File: src/rtl/pipeline_stall_controller_pkg.sv
// Shared types and constants for the pipeline stall controller.
// Holds the sequencer state encoding, the RUN-state action decode and the
// per-latch control bundle together with its fixed patterns.
package pipeline_stall_controller_pkg;

    // Default number of cycles HALT needs to walk through EX, MEM and WB.
    localparam int unsigned DefaultDrainCycles = 3;

    typedef enum logic [1:0] {
        StRun      = 2'd0,
        StDmemWait = 2'd1,
        StDrain    = 2'd2,
        StHalted   = 2'd3
    } ctrlState_e;

    // Action selected in RUN, already resolved by priority.
    typedef enum logic [2:0] {
        ActNone      = 3'd0,
        ActMemHold   = 3'd1,
        ActRedirect  = 3'd2,
        ActImemStall = 3'd3,
        ActLoadUse   = 3'd4,
        ActHalt      = 3'd5
    } runAction_e;

    // Latch enables and bubble-insert controls, PC first, WB last.
    typedef struct packed {
        logic pcEn;
        logic ifidEn;
        logic idexEn;
        logic exmemEn;
        logic memwbEn;
        logic ifidFlush;
        logic idexFlush;
        logic exmemFlush;
        logic memwbFlush;
    } latchCtrl_t;

    // Builds a control bundle from {pc,ifid,idex,exmem,memwb} enables and
    // {ifid,idex,exmem,memwb} flushes.
    function automatic latchCtrl_t mkCtrl(input logic [4:0] en, input logic [3:0] flush);
        latchCtrl_t c;
        c = latchCtrl_t'({en, flush});
        return c;
    endfunction

    localparam latchCtrl_t CtrlReset    = mkCtrl(5'b00000, 4'b1111);
    localparam latchCtrl_t CtrlAllEn    = mkCtrl(5'b11111, 4'b0000);
    // Only MEM/WB moves, and it takes a bubble while the data access is pending.
    localparam latchCtrl_t CtrlMemHold  = mkCtrl(5'b00001, 4'b0001);
    // Wrong-path instructions in IF and ID are squashed.
    localparam latchCtrl_t CtrlRedirect = mkCtrl(5'b11111, 4'b1100);
    localparam latchCtrl_t CtrlImemWait = mkCtrl(5'b01111, 4'b1000);
    localparam latchCtrl_t CtrlLoadUse  = mkCtrl(5'b00111, 4'b0100);
    // HALT moves into EX while fetch and ID freeze behind it.
    localparam latchCtrl_t CtrlHaltIss  = mkCtrl(5'b00111, 4'b0000);
    localparam latchCtrl_t CtrlDrain    = mkCtrl(5'b00111, 4'b1000);
    localparam latchCtrl_t CtrlHalted   = mkCtrl(5'b00000, 4'b0000);

endpackage

File: src/rtl/pipeline_stall_controller_load_use_detect.sv
// Load-use hazard detector.
// Flags when the instruction in EX is a load whose destination is read by the
// instruction in ID. Rs and Rt are compared independently; register 0 is an
// ordinary register in this ISA, so it is not excluded.
module pipeline_stall_controller_load_use_detect #(
    parameter int unsigned REG_ADDR_W = 3
) (
    input  logic [REG_ADDR_W-1:0] IFID_Rs,
    input  logic [REG_ADDR_W-1:0] IFID_Rt,
    input  logic                  IFID_usesRs,
    input  logic                  IFID_usesRt,
    input  logic                  IDEX_MemToReg,
    input  logic                  IDEX_RegWrite,
    input  logic [REG_ADDR_W-1:0] IDEX_WriteReg,
    output logic                  hazard
);

    logic rsMatch;
    logic rtMatch;
    logic exIsLoad;

    assign exIsLoad = IDEX_MemToReg & IDEX_RegWrite;
    assign rsMatch  = IFID_usesRs & (IFID_Rs == IDEX_WriteReg);
    assign rtMatch  = IFID_usesRt & (IFID_Rt == IDEX_WriteReg);
    assign hazard   = exIsLoad & (rsMatch | rtMatch);

endmodule

File: src/rtl/pipeline_stall_controller.sv
// Pipeline stall controller: central sequencer for the IF/ID, ID/EX, EX/MEM
// and MEM/WB latches and the PC. Decodes latch enables and bubble inserts from
// load-use hazards, EX-resolved redirects, memory stalls and HALT drain.
// Optional build macro PIPE_CTRL_PERF_EN adds saturating stall/flush event
// counters; without it stall_cnt and flush_cnt are tied to zero.
module pipeline_stall_controller
    import pipeline_stall_controller_pkg::*;
#(
    parameter int unsigned REG_ADDR_W   = 3,
    parameter int unsigned DRAIN_CYCLES = DefaultDrainCycles,
    parameter int unsigned PERF_W       = 16
) (
    input  logic                  clk,
    input  logic                  rst,
    input  logic [REG_ADDR_W-1:0] IFID_Rs,
    input  logic [REG_ADDR_W-1:0] IFID_Rt,
    input  logic                  IFID_usesRs,
    input  logic                  IFID_usesRt,
    input  logic                  IFID_halt,
    input  logic                  IDEX_MemToReg,
    input  logic                  IDEX_RegWrite,
    input  logic [REG_ADDR_W-1:0] IDEX_WriteReg,
    input  logic                  EX_redirect,
    input  logic                  imem_stall,
    input  logic                  dmem_req,
    input  logic                  dmem_stall,
    input  logic                  dmem_done,
    output logic                  pc_en,
    output logic                  ifid_en,
    output logic                  idex_en,
    output logic                  exmem_en,
    output logic                  memwb_en,
    output logic                  ifid_flush,
    output logic                  idex_flush,
    output logic                  exmem_flush,
    output logic                  memwb_flush,
    output logic                  halted,
    output logic [PERF_W-1:0]     stall_cnt,
    output logic [PERF_W-1:0]     flush_cnt
);

    // Drain counter must hold DRAIN_CYCLES; at least one bit wide.
    localparam int unsigned DrainW = (DRAIN_CYCLES > 1) ? $clog2(DRAIN_CYCLES + 1) : 1;
    localparam logic [DrainW-1:0] DrainLoad = DrainW'(DRAIN_CYCLES);
    localparam logic [DrainW-1:0] DrainOne  = DrainW'(1);

    ctrlState_e        stateQ, stateD;
    logic [DrainW-1:0] drainCntQ, drainCntD;
    runAction_e        runAction;
    latchCtrl_t        ctrl;
    logic              hazard;
    logic              memHold;

    pipeline_stall_controller_load_use_detect #(
        .REG_ADDR_W (REG_ADDR_W)
    ) u_load_use_detect (
        .IFID_Rs       (IFID_Rs),
        .IFID_Rt       (IFID_Rt),
        .IFID_usesRs   (IFID_usesRs),
        .IFID_usesRt   (IFID_usesRt),
        .IDEX_MemToReg (IDEX_MemToReg),
        .IDEX_RegWrite (IDEX_RegWrite),
        .IDEX_WriteReg (IDEX_WriteReg),
        .hazard        (hazard)
    );

    // A data access is outstanding and the memory cannot accept the pipeline moving.
    assign memHold = dmem_req & dmem_stall;

    // Resolve the single RUN-state action by priority.
    always_comb begin
        runAction = ActNone;
        if (memHold) begin
            runAction = ActMemHold;
        end else if (EX_redirect) begin
            // ID holds a wrong-path instruction, so its hazard or HALT is moot.
            runAction = ActRedirect;
        end else if (imem_stall) begin
            runAction = ActImemStall;
        end else if (hazard) begin
            runAction = ActLoadUse;
        end else if (IFID_halt) begin
            runAction = ActHalt;
        end
    end

    // State and drain counter registers.
    always_ff @(posedge clk or posedge rst) begin
        if (rst) begin
            stateQ    <= StRun;
            drainCntQ <= '0;
        end else begin
            stateQ    <= stateD;
            drainCntQ <= drainCntD;
        end
    end

    // Next-state logic.
    always_comb begin
        stateD    = stateQ;
        drainCntD = drainCntQ;
        unique case (stateQ)
            StRun: begin
                case (runAction)
                    ActMemHold: stateD = StDmemWait;
                    ActHalt: begin
                        stateD    = StDrain;
                        drainCntD = DrainLoad;
                    end
                    default: ;
                endcase
            end
            StDmemWait: begin
                if (dmem_done) begin
                    stateD = StRun;
                end
            end
            StDrain: begin
                // A data stall freezes the drain along with the latches.
                if (!memHold) begin
                    if (drainCntQ <= DrainOne) begin
                        stateD    = StHalted;
                        drainCntD = '0;
                    end else begin
                        drainCntD = drainCntQ - DrainOne;
                    end
                end
            end
            StHalted: ;
            default: stateD = StRun;
        endcase
    end

    // Output decode from state and current inputs; reset forces bubbles everywhere.
    always_comb begin
        ctrl   = CtrlAllEn;
        halted = 1'b0;
        if (rst) begin
            ctrl = CtrlReset;
        end else begin
            unique case (stateQ)
                StRun: begin
                    case (runAction)
                        ActMemHold:   ctrl = CtrlMemHold;
                        ActRedirect:  ctrl = CtrlRedirect;
                        ActImemStall: ctrl = CtrlImemWait;
                        ActLoadUse:   ctrl = CtrlLoadUse;
                        ActHalt:      ctrl = CtrlHaltIss;
                        default:      ctrl = CtrlAllEn;
                    endcase
                end
                StDmemWait: ctrl = dmem_done ? CtrlAllEn : CtrlMemHold;
                StDrain:    ctrl = memHold ? CtrlMemHold : CtrlDrain;
                StHalted: begin
                    ctrl   = CtrlHalted;
                    halted = 1'b1;
                end
                default: ctrl = CtrlReset;
            endcase
        end
    end

    assign pc_en       = ctrl.pcEn;
    assign ifid_en     = ctrl.ifidEn;
    assign idex_en     = ctrl.idexEn;
    assign exmem_en    = ctrl.exmemEn;
    assign memwb_en    = ctrl.memwbEn;
    assign ifid_flush  = ctrl.ifidFlush;
    assign idex_flush  = ctrl.idexFlush;
    assign exmem_flush = ctrl.exmemFlush;
    assign memwb_flush = ctrl.memwbFlush;

`ifdef PIPE_CTRL_PERF_EN
    logic [PERF_W-1:0] stallCntQ;
    logic [PERF_W-1:0] flushCntQ;
    logic              stallEvent;
    logic              flushEvent;

    // Drain-phase PC freezes are not counted as stalls.
    assign stallEvent = ((stateQ == StRun) || (stateQ == StDmemWait)) && !ctrl.pcEn;
    assign flushEvent = (stateQ == StRun) && (runAction == ActRedirect);

    // Saturating performance counters.
    always_ff @(posedge clk or posedge rst) begin
        if (rst) begin
            stallCntQ <= '0;
            flushCntQ <= '0;
        end else begin
            if (stallEvent && (stallCntQ != '1)) begin
                stallCntQ <= stallCntQ + PERF_W'(1);
            end
            if (flushEvent && (flushCntQ != '1)) begin
                flushCntQ <= flushCntQ + PERF_W'(1);
            end
        end
    end

    assign stall_cnt = stallCntQ;
    assign flush_cnt = flushCntQ;
`else
    assign stall_cnt = '0;
    assign flush_cnt = '0;
`endif

endmodule

File: config.mk
export PLATFORM = asap7
export DESIGN_NAME = pipeline_stall_controller
export DESIGN_NICKNAME = d
export VERILOG_FILES = /design/src/rtl/pipeline_stall_controller_pkg.sv /design/src/rtl/pipeline_stall_controller_load_use_detect.sv /design/src/rtl/pipeline_stall_controller.sv
export SDC_FILE = /design/constraint.sdc
export NUM_CORES = 1
export LEC_CHECK = 0
export BUFFER_PORTS_ARGS = -buffer_cell BUFx2_ASAP7_75t_R
export CORE_UTILIZATION = 45
export CORNER = WC
export DETAILED_ROUTE_END_ITERATION = 10
export PLACE_DENSITY = 0.88
export SETUP_SLACK_MARGIN = 20.0
export SLEW_MARGIN = 40
export SYNTH_ARGS = -nofsm -noshare
export SYNTH_HDL_FRONTEND = slang
export SYNTH_SLANG_ARGS = --single-unit
File: constraint.sdc
# times in ps, capacitances in fF
create_clock -name clk -period 1090 [get_ports clk]
set_input_delay 272.5 -clock clk [delete_from_list [all_inputs] [get_ports clk]]
set_output_delay 272.5 -clock clk [all_outputs]
set_load 10 [all_outputs]
==> impl_metrics.py <==
metrics = {
    "global_routing": {
        "grt_use_total_pct": 5.52,
        "grt_pass1_vias": 846,
        "grt_pass1_wl_um": 342,
        "overflow": 0,
        "grt_max_degree": 15,
    },
    "synthesis": {
        "synth-seq-cells": 4,
        "yosys_warnings": 1,
        "yosys.area_share.adder_pct": 0,
        "synth-simple-area-share_pct": 21.3,
        "synth_comb_area_leader": "buffers and inverters",
        "synth_compound_area_share_pct": 23.0,
        "syn_area_um2": 11.0,
        "yosysUniqueCellTypes": 27,
        "syn-mean-instance-area_um2": 0.0997,
        "syn_inst": 110,
        "synth_xor_area_share_pct": 8.91,
        "synth-seq-area-share_pct": 13.8,
    },
    "timing": {
        "finClkSkew_ps": 2.59,
        "finalHoldViolations": 0,
        "fin_crit_ps": 845,
        "slew_headroom_pct": 53.8,
        "setup_slack_ps": 245,
        "worstMarginPinSlew_ps": 148,
        "fin_crit_sh_pct": 77.5,
        "fmax_mhz": 1180,
        "setup_viol": 0,
        "finalSetupTns_ps": 0,
        "rsz0062_at_grt": "no",
        "drv_slew": 0,
    },
    "placed_design": {
        "dp_hpwl_um": 198,
        "dp_slack_ps": 245,
        "postPlaceCellArea_um2": 12.6,
        "portBuffers": 30,
        "place_congestion": 0.516,
    },
    "min_path": {
        "hold_path_end": "drainCntQ[0]",
        "min_path_type": "reg2reg",
        "worstHoldStart": "drainCntQ[0]",
        "min_path_cells": 2,
    },
    "clocking": {
        "postCtsSetupBuffers": 0,
        "numCtsBuffers": 3,
        "path_clk_slew_ps": 14,
        "tritoncts": "built",
        "h-tree-depth": 1,
        "cts_resized": 0,
        "clkSinkCount": 4,
        "cts_max_path_buffers": 2,
        "clockRootBuffer": "BUFx2",
        "ctsHoldBuffers": 0,
        "insertion_delay_ps": 50,
    },
    "setup_path": {
        "start_kind": "input pin",
        "r2r-start": "stateQ[0]",
        "reg2reg_slack_ps": 693,
        "reg2reg_depth": 5,
        "critPathArrivalTime_ps": 572,
        "critical_path_required_ps": 818,
        "crit_type": "in2out",
        "end_kind": "output port",
        "cp_max_fo": 3,
        "worstReg2RegEnd": "stateQ[0]",
    },
    "floorplan": {
        "die_area_um2": 48.1,
        "chipHeight_um": 6.94,
        "rows": 17,
        "die_width_um": 6.94,
        "boundaryPins": 63,
        "core_um2": 22.3,
        "initial_core_util_pct": 49.2,
    },
    "pwr": {
        "p_per_area_nw_per_um2": 3700,
        "peakVddDrop_mv": 1.72,
        "leakagePower_nw": 108,
    },
    "detailed_routing": {
        "drt_first_pass_iters": 3,
        "ant_nets": 0,
        "drt_iter0_markers": 15,
        "wl_per_cell_um": 1.28,
        "vias": 862,
        "totalWireLength_um": 220,
        "viasPerCell": 5.01,
        "drc_errors": 0,
    },
    "finish": {
        "fillers": 132,
        "final_util_pct": 57.6,
        "antennaDiodeCount": 0,
        "drive_above_1_share_pct": 37.0,
        "final_cell_area_um2": 12.8,
        "area_growth_pct": 17.2,
        "fin_nets": 161,
    },
    "flow_run": {
        "cap_violations": 0,
    },
    "status": {
        "outcome": "complete, no violations",
    },
}
## cell families after synthesis
group / after synthesis
xor gates and xnor gates: 6
AOI/OAI and AO/OA: 22
and+or+nand+nor: 25
buffers and inverters: 51
DFF: 4
other: 2
## cell type report
| cell class | count | area, um2 | share of cell area, % |
|---|---|---|---|
| clock buffers | 3 | 0.219 | 1.70 |
| inverters | 12 | 0.525 | 4.09 |
| multi-input cells | 53 | 5.83 | 45.4 |
| flip-flops and latches | 4 | 1.52 | 11.8 |
| well taps | 34 | 0.991 | 7.72 |
| tie cells | 36 | 1.57 | 12.3 |
| repair buffers | 30 | 2.19 | 17.0 |
## report_power, final
part / internal, mW / total (mW) / switching [mW]
clock: 0.00215 / 0.00345 / 0.00130
sequential: 0.00621 / 0.00967 / 0.00345
combinational: 0.0118 / 0.0345 / 0.0225
total: 0.0202 / 0.0476 / 0.0273
## synth_stat cells, drive strengths merged
library cell / number / share of area (%)
AND4: 1 / 0.93
OR3: 3 / 2.4
DFFASRHQN: 4 / 14
OAI21: 1 / 1.1
AO31: 2 / 4.3
OR4: 3 / 3.1
AND3: 3 / 2.4
TIELO: 1 / 0.40
OR5: 2 / 2.1
OAI22: 1 / 1.3
AOI21: 3 / 3.2
INV: 12 / 4.8
AO32: 1 / 1.1
NOR2: 3 / 2.4
OR2: 1 / 0.80
BUF: 39 / 27
OA211: 2 / 2.1
AND2: 3 / 2.4
OA21: 3 / 2.8
TIEHI: 1 / 0.40
NAND2: 6 / 4.8
XOR2: 6 / 8.9
AO21: 9 / 7.2
## placed cells by master (no fill, tap or decap), types with 2 or more instances in the layout
cell type    instances
AND2x2               3
AOI21x1              3
NOR2x1               3
OR3x1                3
AO31x2               2
XOR2x2               5
TIELOx1             32
OR4x2                2
AND3x1               3
OA21x2               3
DFFASRHQNx1          4
INVx1               12
OA211x2              2
NAND2x1              6
BUFx2               33
TIEHIx1              4
AO21x1               9
OR5x1                2
## worst max-delay path by stage
stage,depth (start not counted),endpoint,start,slack [ps]
detailed placement,7,pc_en,IDEX_WriteReg[0],245
floorplan,5,idex_flush,IFID_Rs[0],289
global route,7,ifid_en,dmem_req,236
global placement,7,ifid_en,dmem_req,249
finish,7,pc_en,IDEX_WriteReg[0],245
CTS,7,pc_en,IDEX_WriteReg[0],245
## critical path: stages
cell and delay [ps]:
BUFx2 28, XOR2x2 40, OR4x2 76, AOI21x1 30, OA211x2 51, NOR2x1 16
BUFx2 57
## stage by stage
stage / instances / hold slack (ps) / total power [mW]
after floorplan: 144 / 105 / 0.0448
after global placement: 169 / 111 / 0.0438
after detailed placement: 169 / 109 / 0.0442
after CTS: 172 / 110 / 0.0477
after global routing: 172 / 114 / 0.0491
final: 172 / 109 / 0.0476
## routing by layer
metal,wire length [um],global-route usage [%],vias to the layer above,part of all wire (%)
M2,75,10.3,409,34
M3,88,8.84,84,40
M4,37,4.25,24,17
M5,19,4.34,0,8.6
M6,0,0,0,0
M7,0,0,-,0
M1,-,-,345,-
## sequential cells by signal, summed over array words and instances, names as in the netlist
| register | count |
|---|---|
| drainCntQ | 2 |
| stateQ | 2 |
(Power assumes the default switching activity.)
